[config.mk]
export PLATFORM = asap7
export DESIGN_NAME = manchester_tx_arbiter
export DESIGN_NICKNAME = d
export VERILOG_FILES = /design/src/rtl/manch_pkg.sv /design/src/rtl/manch_rr_pick.sv /design/src/rtl/manchester_tx_arbiter.sv
export SDC_FILE = /design/constraint.sdc
export NUM_CORES = 1
export LEC_CHECK = 0
export BUFFER_PORTS_ARGS = -buffer_cell BUFx2_ASAP7_75t_R
export CAP_MARGIN = 20
export CELL_PAD_IN_SITES_DETAIL_PLACEMENT = 1
export CELL_PAD_IN_SITES_GLOBAL_PLACEMENT = 1
export CORE_UTILIZATION = 40
export CORNER = TC
export DETAILED_ROUTE_END_ITERATION = 6
export PLACE_DENSITY_LB_ADDON = 0.08
export SLEW_MARGIN = 5
export SYNTH_ARGS = -nofsm -noshare
export SYNTH_HDL_FRONTEND = slang
export SYNTH_SLANG_ARGS = --single-unit
[constraint.sdc]
# times in ps, capacitances in fF
create_clock -name clk -period 310 [get_ports clk]
set_input_delay 31 -clock clk [delete_from_list [all_inputs] [get_ports clk]]
set_output_delay 31 -clock clk [all_outputs]
set_load 10 [all_outputs]
[src/rtl/manch_pkg.sv]
// Shared types and constants for the Manchester transmitter frame arbiter.
package manch_pkg;

  localparam int unsigned BYTE_W = 8;
  localparam logic [BYTE_W-1:0] DEFAULT_PREAMBLE = 8'h55;

  typedef enum logic [1:0] {
    ARB,
    SEND,
    FLUSH,
    DRAIN
  } arb_state_t;

endpackage

[src/rtl/manch_rr_pick.sv]
// Combinational round-robin picker: first asserted request after ptr, wrapping.
module manch_rr_pick #(
  parameter int unsigned N_REQ = 2
) (
  input  logic [N_REQ-1:0]         req,
  input  logic [$clog2(N_REQ)-1:0] ptr,
  output logic [$clog2(N_REQ)-1:0] winner,
  output logic                     any_valid
);
  localparam int unsigned PW = $clog2(N_REQ);

  logic [PW-1:0] idx;

  always_comb begin
    winner    = ptr;
    any_valid = 1'b0;
    idx       = '0;
    // i == N_REQ lands back on ptr itself, so the current owner is checked last
    for (int unsigned i = 1; i <= N_REQ; i++) begin
      idx = PW'((32'(ptr) + i) % N_REQ);
      if (!any_valid && req[idx]) begin
        winner    = idx;
        any_valid = 1'b1;
      end
    end
  end

endmodule

[src/rtl/manchester_tx_arbiter.sv]
// Round-robin frame arbiter feeding one Manchester transmitter from N_REQ byte streams.
// Optional preamble preload on grant is enabled by defining MANCH_ARB_PREAMBLE_EN.
module manchester_tx_arbiter
  import manch_pkg::*;
#(
  parameter int unsigned N_REQ     = 2,
  parameter int unsigned MAX_FRAME = 16,
  parameter logic [7:0]  PREAMBLE  = DEFAULT_PREAMBLE
) (
  input  logic                     clk,
  input  logic                     rst,
  input  logic [N_REQ-1:0]         req_valid,
  input  logic [8*N_REQ-1:0]       req_data,
  input  logic [N_REQ-1:0]         req_last,
  output logic [N_REQ-1:0]         req_ready,
  output logic                     tx_valid,
  output logic [7:0]               tx_data,
  input  logic                     tx_rdy,
  input  logic                     tx_txen,
  output logic                     busy,
  output logic [$clog2(N_REQ)-1:0] grant_id,
  output logic                     frame_abort
);
  localparam int unsigned GW = $clog2(N_REQ);

  arb_state_t        state_q, state_d;
  logic [GW-1:0]     ptr_q, ptr_d;
  logic [GW-1:0]     grant_q, grant_d;
  logic [BYTE_W-1:0] hold_data_q, hold_data_d;
  logic              hold_last_q, hold_last_d;
  logic              hold_full_q, hold_full_d;
  logic [7:0]        count_q, count_d;
  logic              drain_first_q, drain_first_d;

  logic [GW-1:0]     pick_winner;
  logic              pick_any;
  logic [BYTE_W-1:0] g_data;
  logic              g_valid, g_last;
  logic              grant_ready, accept, handoff, at_limit;

  manch_rr_pick #(.N_REQ(N_REQ)) u_pick (
    .req       (req_valid),
    .ptr       (ptr_q),
    .winner    (pick_winner),
    .any_valid (pick_any)
  );

  always_comb begin
    g_data  = '0;
    g_valid = 1'b0;
    g_last  = 1'b0;
    for (int unsigned i = 0; i < N_REQ; i++) begin
      if (grant_q == GW'(i)) begin
        g_data  = req_data[i*BYTE_W +: BYTE_W];
        g_valid = req_valid[i];
        g_last  = req_last[i];
      end
    end
  end

  always_comb begin
    state_d       = state_q;
    ptr_d         = ptr_q;
    grant_d       = grant_q;
    hold_data_d   = hold_data_q;
    hold_last_d   = hold_last_q;
    hold_full_d   = hold_full_q;
    count_d       = count_q;
    drain_first_d = 1'b0;
    frame_abort   = 1'b0;
    req_ready     = '0;

    // A held last byte closes acceptance until it has been handed off
    handoff     = hold_full_q && tx_rdy;
    grant_ready = (state_q == SEND) && !(hold_full_q && hold_last_q) &&
                  (!hold_full_q || tx_rdy);
    accept      = grant_ready && g_valid;
    at_limit    = (count_q == 8'(MAX_FRAME - 1));

    if (grant_ready) req_ready[grant_q] = 1'b1;
    if (handoff) hold_full_d = 1'b0;
    if (accept) begin
      hold_data_d = g_data;
      hold_last_d = g_last || at_limit;
      hold_full_d = 1'b1;
      count_d     = count_q + 8'd1;
      if (at_limit && !g_last) frame_abort = 1'b1;
    end

    case (state_q)
      ARB: begin
        if (pick_any) begin
          grant_d = pick_winner;
          ptr_d   = pick_winner;
          count_d = '0;
          state_d = SEND;
`ifdef MANCH_ARB_PREAMBLE_EN
          hold_data_d = PREAMBLE;
          hold_last_d = 1'b0;
          hold_full_d = 1'b1;
`else
          // hold_data is don't-care while the register is empty
          hold_data_d = PREAMBLE;
`endif
        end
      end
      SEND: begin
        if (handoff && hold_last_q) begin
          state_d = FLUSH;
        end else if (!hold_full_q && !g_valid) begin
          frame_abort   = 1'b1;
          state_d       = DRAIN;
          drain_first_d = 1'b1;
        end
      end
      FLUSH: begin
        state_d       = DRAIN;
        drain_first_d = 1'b1;
      end
      DRAIN: begin
        if (!drain_first_q && !tx_txen) state_d = ARB;
      end
      default: state_d = ARB;
    endcase
  end

  always_ff @(posedge clk) begin
    if (rst) begin
      state_q       <= ARB;
      ptr_q         <= GW'(N_REQ - 1);
      grant_q       <= '0;
      hold_data_q   <= '0;
      hold_last_q   <= 1'b0;
      hold_full_q   <= 1'b0;
      count_q       <= '0;
      drain_first_q <= 1'b0;
    end else begin
      state_q       <= state_d;
      ptr_q         <= ptr_d;
      grant_q       <= grant_d;
      hold_data_q   <= hold_data_d;
      hold_last_q   <= hold_last_d;
      hold_full_q   <= hold_full_d;
      count_q       <= count_d;
      drain_first_q <= drain_first_d;
    end
  end

  assign tx_valid = hold_full_q;
  assign tx_data  = hold_data_q;
  assign busy     = (state_q != ARB);
  assign grant_id = grant_q;

endmodule

* After elaboration in Yosys (flattened, before gate mapping)
Cells that the tools add are included.
** Cells by class
- $add $sub $neg :: 3
- Magnitude comparators :: 4
- Eq/ne operators :: 7
- Mux-type cells :: 35
- Reduce and logical (&&, ||, !) cells :: 25
** Operator list (count)
- two-way mux 8 bit :: 7
- two-way mux 1 bit :: 20
- logical AND 1 bit :: 11
- two-way mux 2 bit :: 5
- adder 8 x 1 -> 8 bit (second input constant) :: 1
- == test 8 x 4 -> 1 bit (second input constant) :: 1
- case mux 2 bit (4 select lines) :: 1
- zero test 1 bit :: 7
- less-than comparator 1 x 2 -> 1 bit (second input constant) :: 3
- == test 2 bit (second input constant) :: 2
- != test 2 bit (second input constant) :: 2
- nonzero test 2 bit :: 2
- != test 3 x 1 -> 1 bit (second input constant) :: 1
- AND reduction 3 bit :: 1
- adder 1 bit (second input constant) :: 2
- == test 2 x 1 -> 1 bit (second input constant) :: 1
- zero test 2 bit :: 1
- logical OR 1 bit :: 2
- case mux 1 bit (2 select lines) :: 1
- AND reduction 2 bit :: 1
- demux 1 bit (select 1 bit) :: 1
- >= comparator 1 bit (second input constant) :: 1
** Word-level totals
- Bits in registers :: 23
- Output and inout port bits :: 14
- Word-level logic and storage cells :: 82

* Logic depth before layout (Yosys ltp)
Gate-level depths: netlist of run 1.
- Word-level depth :: 9
- Mapped depth :: 7
- Depth with buffers taken out :: 5

* By module
Synthesis of run 1 repeated with hierarchy kept, for this count alone.
** Unflattened totals
- Cell total of the unflattened synthesis :: 166
- Area, all modules :: 20.879 um^2
** By module, submodules not included
- manchester_tx_arbiter :: times used 1, cells each 162, area an instance 20.529 um^2
- manch_rr_pick :: times used 1, cells each 4, area an instance 0.350 um^2

* Worst setup path after synthesis of run 1
Ideal clock, no wire load.
- Path kind :: register to output
- Start point :: reg hold_full_q, in the netlist tx_valid
- End point :: out frame_abort
- Data arrival time :: 260.5 ps
- Slack :: 18.5 ps
- Cell stages (with the launch flop) :: 8
- Cells stage by stage :: DFFHQNx1 -> AOI21x1 -> OR3x1 -> BUFx6f -> OR3x1 -> BUFx6f -> NOR2x1 -> AO21x1
** On the way
- Cells in the longest elaborated chain, start to end :: 9
- Elaborated cells between the ends (all ways) :: 14
- Classes of those cells :: mux (4); reduce/logical (10)
** Ends and longest elaborated chain
- from (decl) :: line manchester_tx_arbiter.sv:31 : logic hold_full_q, hold_full_d;
- from (signal assigned) :: line manchester_tx_arbiter.sv:143 : hold_full_q <= hold_full_d;
- logical AND 1 bit :: line manchester_tx_arbiter.sv:75 : grant_ready = (state_q == SEND) && !(hold_full_q && hold_last_q) &&
- zero test 1 bit :: line manchester_tx_arbiter.sv:75
- logical AND 1 bit (2 in a row) :: line manchester_tx_arbiter.sv:75
- logical AND 1 bit :: line manchester_tx_arbiter.sv:77 : accept = grant_ready && g_valid;
- two-way mux 1 bit :: line manchester_tx_arbiter.sv:82 : if (accept) begin
- two-way mux 1 bit :: line manchester_tx_arbiter.sv:110 : end else if (!hold_full_q && !g_valid) begin
- two-way mux 1 bit :: line manchester_tx_arbiter.sv:108 : if (handoff && hold_last_q) begin
- two-way mux 1 bit * :: line manchester_tx_arbiter.sv:90 : case (state_q)
- to (decl) :: line manchester_tx_arbiter.sv:22 : output logic frame_abort
Every way passes the cells marked *; elsewhere a longest branch is shown, timed or not.

* Worst setup path after layout of run 1
- Start point :: reg state_q[1]
- End point :: out frame_abort
** On the way
- Cells in the longest elaborated chain, start to end :: 8
** Ends and longest elaborated chain
- from (decl) :: line manchester_tx_arbiter.sv:26 : arb_state_t state_q, state_d;
- from (signal assigned) :: line manchester_tx_arbiter.sv:138 : state_q <= state_d;
- == test 2 x 1 -> 1 bit * :: line manchester_tx_arbiter.sv:75, manchester_tx_arbiter.sv:90
- logical AND 1 bit (2 in a row) :: line manchester_tx_arbiter.sv:75
- logical AND 1 bit :: line manchester_tx_arbiter.sv:77
- two-way mux 1 bit :: line manchester_tx_arbiter.sv:82
- two-way mux 1 bit :: line manchester_tx_arbiter.sv:110
- two-way mux 1 bit :: line manchester_tx_arbiter.sv:108
- two-way mux 1 bit * :: line manchester_tx_arbiter.sv:90
Marked as above.

==> summary.md, run 1 <==
| Metric | Value |
|---|---|
| Register area share after synthesis | `37.5%` |
| Synth area leaders | `DFFHQNx1 (37%), OAI21x1 (7.8%), AND2x2 (6.4%)` |
| Primary FF master, synth | `DFFHQNx1` |
| Antenna Nets Post-Route | `0` |
| Slowest CP cell | `DFFHQNx1` |
| # H-tree levels | `1` |
| Max VDD drop | `2.73 mV` |
| Syn Nets | `165` |
| Syn-to-layout area delta | `27.8%` |
| Crit Path Max Fanout | `4` |
| CP delay by family, top | `simple AND/OR/NAND/NOR gates` |
| Post-DR wirelength/cell | `1.60 um` |
| Gate Count Post-Synth | `141` |
| Crit Reg-Reg Endpoint | `count_q[2]` |
| Synthesized cell area | `17.9 sq um` |
| Post-synthesis adder-cell area fraction | `0%` |
| Skew final | `4.47 ps` |
| Hold WC Path Type | `input port to flop` |
| Status | `completed` |
| Placer Congestion | `0.506` |
| Tcrit/Tclk final | `96.6%` |
| # DRC | `0` |
| Leakage | `20.4 nW` |
| Seq cells post-synth | `23` |
| Min Hold Slack | `3.27 ps` |
| DIE AREA | `75.5 sq um` |
| Pre-CTS WS | `39.3 ps` |
| Synth async-reset ratio | `0%` |
| CP cell instances | `INVx2, OR3x1, OR3x1, NOR2x1, AO21x1, BUFx6f` |
| Setup CP Type | `flop to primary output` |
| Slew Viols, Final | `0` |
| Endpoint class of the critical path | `primary output` |
| Reg2reg setup slack | `39 ps` |
| Setup violations, final | `0` |
| Core region area | `approximately 43 sq um` |
| Hold_sp | `req_data[6]` |
| TritonCTS clock tree | `done` |
| Critical Path Source Type | `flop` |
| Fraction of layout cells with a size suffix above 1 | `48.1%` |
| Vias | `1347` |
| Iter 0 DRT Violations | `8` |
| Yosys top cell by area | `DFFHQNx1` |
| Vias in the first global route | `1442` |
| Synth warn | `1` |
| Clock-pin slew on the worst setup and hold paths | `between 40 and 50 ps` |
| Initial Util | `approximately two fifths` |
| Reg2Reg Launch Point | `state_q[1]` |
| Compound-Gate Fraction of Synth Area | `26.5%` |
| RSZ-0062 raised after global routing | `yes` |
| Die height | `8.69 um` |
| Hold EP | `tx_data[6]` |
| Final wirelength | `377 um` |
| Worst EP required | `about 280 ps` |
| Die width | `8.69 um` |
| Most frequent cells in the layout | `BUFx2 (40), DFFHQNx1 (23), INVx1 (16), AND2x2 (13), OAI21x1 (12)` |
| DP HPWL | `around 300 um` |
| Total CTS buffers | `3` |
| Remaining global-route overflow | `0` |
| Worst path bufs/invs | `2` |
| Drt via density | `5.73` |
| First-pass DRT Iterations | `2` |
| Crit path largest cell delay | `~73 ps` |
| Critical Path AT | `268 ps` |
| IO Pins | `38` |
| Pwr Density | `11000 nW/um^2` |
| Syn_area_per_cell | `roughly 0.13 sq um` |
| Worst Tran Pin Value | `75.1 ps` |
| Final hold violations | `0` |
| Worst slew margin | `76.5%` |
| Largest net degree at the start of global routing | `14` |
| I/O Buffers | `37` |
| Post-layout minimum cycle time | `approximately 300 ps` |
| Placed Cells | `224` |
| Max_cap viols | `0` |
| GRT Util Overall | `6.52%` |
| Finished Layout Cells | `roughly 240` |
| Most common cell after layout, fill and taps aside | `BUFx2` |
| # rows | `24` |
| Min setup slack post-route | `10.6 ps` |
| Worst r2r path cells | `6` |
| NumNets Final | `212` |
| Most used cell, CP | `OR3x1` |
| Max Clk Rate | `3340 MHz` |
| Ant diodes | `0` |
| Simple-Gate Fraction of Synth Area | `~25%` |
| Largest family of logic cells by synthesized area | `compound AO/OA/AOI/OAI gates` |
| Hold path cells | `3` |
| Max Root-Sink Buffers | `2` |
| Share of Yosys cell area claimed by the top area cell type | `a little under two fifths` |
| Xor and xnor area share after synthesis | `around 2.7%` |
| Synth cell types | `26` |
| First-pass GRT wire length | `634 um` |
| CTS Sinks | `23` |
| Worst-skew pair later-pin latency | `49 ps` |
| Root Buffer | `BUFx2` |
-- state kept, by name, summed over array words and instances, names as in the netlist --
name           count
tx_valid           1
ptr_q              1
drain_first_q      1
count_q            8
grant_id           1
hold_last_q        1
state_q            2
tx_data            8
-- per-layer routing --
layer | global-route usage (%) | vias up | wire, um
M7 | 0 | - | 0
M5 | 2.21 | 0 | 13
M2 | 13.8 | 691 | 152
M6 | 0 | 0 | 0
M4 | 3.19 | 16 | 35
M1 | - | 570 | -
M3 | 12.6 | 70 | 175
-- tightest hold or removal path, cell delays in order --
cell	delay (ps)
BUFx2	16
OAI21x1	11
AOI211x1	14
-- where the power goes --
part / internal, W / switching, W
clock: 0.0000236 / 0.0000280
combinational: 0.0000378 / 0.0000574
sequential: 0.0000984 / 0.00000525
total: 0.000160 / 0.0000907
-- stage by stage --
| step | setup TNS (ps) | power (W) | util, % | area, sq um |
|---|---|---|---|---|
| 6_report | 0 | 0.000250 | 53.1 | 22.9 |
| 5_1_grt | -3.38 | 0.000259 | 53.1 | 22.9 |
| 4_1_cts | 0 | 0.000248 | 51.9 | 22.4 |
| 3_5_place_dp | 0 | 0.000199 | 50.5 | 21.8 |
| 3_3_place_gp | 0 | 0.000198 | 50.5 | 21.8 |
| 2_1_floorplan | 0 | 0.000182 | - | 17.9 |
-- cell families (layout without fill, tap and decap cells) --
family / Yosys count / count (layout)
AOI/OAI and AO/OA: 41 / 41
xor gates and xnor gates: 3 / 3
buffers and inverters: 24 / 70
DFF: 23 / 23
and+or+nand+nor: 50 / 50
-- worst max path at each step --
stage	start	endpoint	cells past startpoint
6_report	state_q[1]	frame_abort	6
5_1_grt	state_q[1]	frame_abort	6
4_1_cts	state_q[1]	frame_abort	6
3_5_place_dp	state_q[1]	count_q[2]	6
3_3_place_gp	state_q[1]	count_q[2]	6
2_1_floorplan	tx_valid	frame_abort	7
-- final cells by class --
class	count	area [sq um]
inverters	17	0.758
multi-input cells	94	9.77
fillers	315	20.2
well taps	48	1.40
flip-flops and latches	23	6.71
clock buffers	4	0.423
repair buffers	49	3.81
-- cells in the mapped netlist (all sizes together), types with 6 or more instances --
cell and instances:
AND2 13, AND3 8, AO21 7, BUF 7
DFFHQN 23, INV 17, NOR2 6, OA21 7
OA211 6, OAI21 12, OR2 6, OR3 8
-- what timing repair did --
item | in CTS | in global routing
endpoints found under the setup margin | 1 | 2
pin swaps | 0 | 4
setup buffers | 1 | 5
gates resized for setup | 1 | 3
hold buffers | 1 | 0
hold endpoints to repair | 4 | 0
(Power assumes the default switching activity.)
==> run 2, diff against run 1 <==
TNS_END_PERCENT = 20   (was unset)
clock period = 280 ps   (was 310 ps; I/O delays follow)
==> summary.md, run 2 (synthesized netlist as in run 1, its figures left out) <==
| Metric | Value |
|---|---|
| Die height | `a little under 9 um` |
| Min Hold Slack | `between 1.5 and 2 ps` |
| Slew Viols, Final | `0` |
| Placer Congestion | `0.546` |
| # DRC | `0` |
| Crit path launch | `hold_last_q` |
| Remaining global-route overflow | `0` |
| Hold WC Path Type | `input port to flop` |
| Endpoint class of the critical path | `primary output` |
| Worst EP required | `252 ps` |
| Worst slew margin | `between 80% and 90%` |
| Worst-skew pair later-pin latency | `50 ps` |
| Area of placed instances | `between 20 and 25 sq um` |
| Root Buffer | `BUFx2` |
| Ant diodes | `0` |
| Int Pwr | `0.000182 W` |
| Reg2reg setup slack | `17 ps` |
| GRT Util Overall | `6.55%` |
| Post-route cell area | `23.4 sq um` |
| Max Root-Sink Buffers | `2` |
| NumNets Final | `about 220` |
| Post-DR wirelength/cell | `roughly 1.6 um` |
| Fillers | `320` |
| Final hold violations | `0` |
| First-pass DRT Iterations | `4` |
| Critical Path AT | `263 ps` |
| Crit Path Max Fanout | `3` |
| Iter 0 DRT Violations | `26` |
| Psw | `0.000101 W` |
| Antenna Nets Post-Route | `0` |
| # H-tree levels | `1` |
| Seq pwr share | `about 40%` |
| RSZ-0062 raised after global routing | `yes` |
| Critical Path Source Type | `flop` |
| Post-layout minimum cycle time | `just under 300 ps` |
| Power share of the clock group | `20.1%` |
| Worst r2r path cells | `8` |
| Initial Util | `approximately two fifths` |
| Hold path cells | `3` |
| Setup TNS | `-10.9 ps` |
| Syn-to-layout area delta | `30.8%` |
| Failing checks | `negative setup slack` |
| Leakage | `approximately 21 nW` |
| I/O Buffers | `37` |
| Setup violations, final | `1` |
| Core region area | `43.0 sq um` |
| Hold EP | `tx_data[0]` |
| Final wirelength | `375 um` |
| Crit Reg-Reg Endpoint | `tx_data[4]` |
| CTS Sinks | `23` |
| Drt via density | `5.85` |
| Pwr Density | `12100 nW/um^2` |
| Largest net degree at the start of global routing | `14` |
| Max Clk Rate | `3440 MHz` |
| DP HPWL | `302 um` |
| Most frequent cells in the layout | `BUFx2 (40), DFFHQNx1 (23), INVx1 (16), AND2x2 (13)` |
| Switch share | `a little over a third` |
| Die width | `about 8.7 um` |
| Reg2Reg Launch Point | `hold_last_q` |
| Tcrit/Tclk final | `104%` |
| Worst Tran Pin Value | `52.0 ps` |
| TritonCTS clock tree | `done` |
| First-pass GRT wire length | `641 um` |
| Combinational power share | `39.7%` |
| Vias | `~1400` |
| Fraction of layout cells with a size suffix above 1 | `49.7%` |
| Total CTS buffers | `3` |
| Min setup slack post-route | `-10.9 ps` |
| Most common cell after layout, fill and taps aside | `BUFx2` |
| Max_cap viols | `0` |
| Setup CP Type | `flop to primary output` |
| IO Pins | `38` |
| Max VDD drop | `2.29 mV` |
| Status | `finished, violations left` |
| Vias in the first global route | `approximately 1500` |
| Hold_sp | `req_data[0]` |
| DIE AREA | `75.5 sq um` |
| # rows | `24` |
| Skew final | `around 4.2 ps` |
| Clock-pin slew on the worst setup and hold paths | `a little over 40 ps` |
[run 2: changes by cell type in the layout (fill, tap and decap cells not counted)]
cell | previous run | this run
BUFx3 | 11 | 12
BUFx6f | 1 | 4
AO21x2 | 0 | 1
AO21x1 | 7 | 6
[run 2: critical path: stages, from the launching register on]
cell      delay (ps)
DFFHQNx1          71
AOI21x1           14
OR3x1             32
OR3x1             34
NOR2x1            15
AO21x2            23
BUFx6f            22
[run 2: final cells by class]
cell class / instances / area (sq um) / area share (%)
flip-flops and latches: 23 / 6.71 / 28.7
repair buffers: 53 / 4.33 / 18.5
clock buffers: 4 / 0.423 / 1.81
well taps: 48 / 1.40 / 5.98
inverters: 17 / 0.758 / 3.24
multi-input cells: 94 / 9.78 / 41.8
[run 2: worst max-delay path by stage]
stage / end / slack (ps)
finish: frame_abort / -11
global route: frame_abort / -21
CTS: frame_abort / -16
detailed placement: frame_abort / 16
global placement: frame_abort / 20
floorplan: frame_abort / 7
[run 2: power groups by stage]
stage          sequential [W]  combinational [W]  clock (W)
2_1_floorplan        0.000119          0.0000824          0
3_3_place_gp         0.000118           0.000104          0
3_5_place_dp         0.000118           0.000105          0
4_1_cts              0.000114           0.000113  0.0000577
5_1_grt              0.000114           0.000117  0.0000605
6_report             0.000114           0.000112  0.0000570
[run 2: stage by stage]
| stage | instances | utilization [%] | worst slack (ps) | total power, W |
|---|---|---|---|---|
| 6_report | 239 | 54.4 | -10.9 | 0.000283 |
| 5_1_grt | 239 | 54.4 | -20.9 | 0.000292 |
| 4_1_cts | 238 | 54.2 | -15.8 | 0.000285 |
| 3_5_place_dp | 227 | 51.2 | 15.8 | 0.000224 |
| 3_3_place_gp | 227 | 51.2 | 20.0 | 0.000223 |
| 2_1_floorplan | 141 | - | 6.79 | 0.000201 |
[run 2: what timing repair did]
item	CTS	global route
setup buffers	3	1
hold endpoints to repair	4	0
gates resized for setup	13	0
hold buffers	4	0
pin swaps	5	1
setup endpoints to repair	4	3
[run 2: per-layer routing]
metal,up-vias,GRT usage [%],wire (um)
M1,578,-,-
M2,741,13.8,152
M3,58,12.1,168
M4,20,3.03,34
M5,0,3.17,19
M6,0,0,0
M7,-,0,0
==> run 3, diff against run 2 <==
PLACE_DENSITY_LB_ADDON = 0.25   (was 0.08)
==> summary.md, run 3 (synthesized netlist as in run 1, its figures left out) <==
| Metric | Value |
|---|---|
| GRT Util Overall | `6.59%` |
| Tcrit/Tclk final | `102%` |
| Worst slew margin | `a little over four fifths` |
| Largest net degree at the start of global routing | `14` |
| First-pass DRT Iterations | `2` |
| Total power | `between 0.0002 and 0.0003 W` |
| Setup violations, final | `1` |
| Placer Congestion | `approximately 0.56` |
| Final wirelength | `381 um` |
| Setup CP Type | `flop to primary output` |
| Multi-input gate area | `9.80 sq um` |
| Crit Path Max Fanout | `2` |
| Syn-to-layout area delta | `31.5%` |
| CTS Sinks | `23` |
| Placed Cells | `228` |
| Max Root-Sink Buffers | `2` |
| Critical Path Source Type | `flop` |
| # H-tree levels | `1` |
| Iter 0 DRT Violations | `35` |
| DP HPWL | `309 um` |
| NumNets Final | `218` |
| Post-layout minimum cycle time | `286 ps` |
| Core region area | `43.0 sq um` |
| Max VDD drop | `2.46 mV` |
| Most common cell after layout, fill and taps aside | `BUFx2` |
| Post-DR wirelength/cell | `1.58 um` |
| Max_cap viols | `0` |
| RSZ-0062 raised after global routing | `yes` |
| Crit path largest cell delay | `61 ps` |
| I/O Buffers | `37` |
| Post-Route Utilization | `54.7%` |
| Pre-CTS WS | `20.7 ps` |
| Drt via density | `5.75` |
| Skew final | `4.19 ps` |
| Seq. cell area | `6.71 sq um` |
| # rows | `24` |
| Most frequent cells in the layout | `BUFx2 (40), DFFHQNx1 (23), INVx1 (16), BUFx3 (15), AND2x2 (13)` |
| Final hold violations | `0` |
| TritonCTS clock tree | `done` |
| Failing checks | `negative setup slack` |
| Antenna Nets Post-Route | `0` |
| IO Pins | `38` |
| First-pass GRT wire length | `between 600 and 700 um` |
| # DRC | `0` |
| Worst-skew pair later-pin latency | `49 ps` |
| Slowest CP cell | `DFFHQNx1` |
| Root Buffer | `BUFx2` |
| Hold WC Path Type | `input port to flop` |
| Worst EP required | `252 ps` |
| Remaining global-route overflow | `0` |
| Slew Viols, Final | `0` |
| CP cell instances | `INVx1, OR3x2, OR3x1, NOR2x1, AO21x2, BUFx6f` |
| Leakage | `21.6 nW` |
| Min setup slack post-route | `-5.84 ps` |
| Initial Util | `approximately two fifths` |
| Ant diodes | `0` |
| Die width | `8.69 um` |
| Wire length on M2 | `145 um` |
| Vias in the first global route | `1457` |
| Setup TNS | `-5.84 ps` |
| M4 wire length | `approximately 33 um` |
| DIE AREA | `75.5 sq um` |
| Die height | `8.69 um` |
| Fillers | `320` |
| Clock-pin slew on the worst setup and hold paths | `39 ps` |
| Endpoint class of the critical path | `primary output` |
| Vias | `between 1000 and 1500` |
| Status | `finished, violations left` |
| Critical Path AT | `~260 ps` |
| M3 WL | `186 um` |
| Total CTS buffers | `3` |
| Pwr Density | `around 12000 nW/um^2` |
| Worst Tran Pin Value | `~53 ps` |
| Worst path bufs/invs | `2` |
| Max Clk Rate | `between 3000 and 4000 MHz` |
| Finished Layout Cells | `241` |
| Fraction of layout cells with a size suffix above 1 | `50.8%` |
| CP delay by family, top | `simple AND/OR/NAND/NOR gates` |
## run 3: power by group
group,total (W),switching (W),internal [W]
logic,0.000113,0.0000660,0.0000467
registers,0.000114,0.00000454,0.000109
clock network,0.0000559,0.0000299,0.0000261
## run 3: routing by layer
layer  GRT usage [%]  vias up  share of wire (%)
M7                 0        -                  0
M1                 -      582                  -
M5              2.83        0                3.9
M3              13.0       65                 49
M2              13.0      723                 38
M6                 0        0                  0
M4              3.40       16                8.7
## run 3: path summary, 6_finish.rpt
kind                from           to  cells after the start  slack [ps]
max           state_q[1]  frame_abort                      6          -6
max reg2reg   state_q[1]   count_q[4]                      7          23
min reg2reg   count_q[3]   count_q[3]                      2          65
min          req_data[4]   tx_data[4]                      3           2
## run 3: stage by stage
stage                     hold slack (ps)  cell area [sq um]
after floorplan                      42.2               17.9
after global placement               51.4               22.1
after detailed placement             51.4               22.1
after CTS                           0.564               23.2
after global routing                0.302               23.5
final                                1.65               23.5
## run 3: final cells by class
type / count / area share [%]
multi-input cells: 94 / 41.6
well taps: 48 / 5.95
inverters: 17 / 3.22
clock buffers: 4 / 1.80
repair buffers: 55 / 18.9
flip-flops and latches: 23 / 28.5
## run 3: worst min-delay path: stages
cell and delay, ps:
BUFx2 16, OAI21x1 11, AOI211x1 15
## run 3: repair_timing
| action | in CTS | in global routing |
|---|---|---|
| gates resized for setup | 11 | 0 |
| hold endpoints to repair | 4 | 2 |
| hold buffers | 1 | 2 |
| pin swaps | 6 | 2 |
| gates cloned | 0 | 0 |
| setup buffers | 4 | 2 |
| setup endpoints to repair | 3 | 3 |
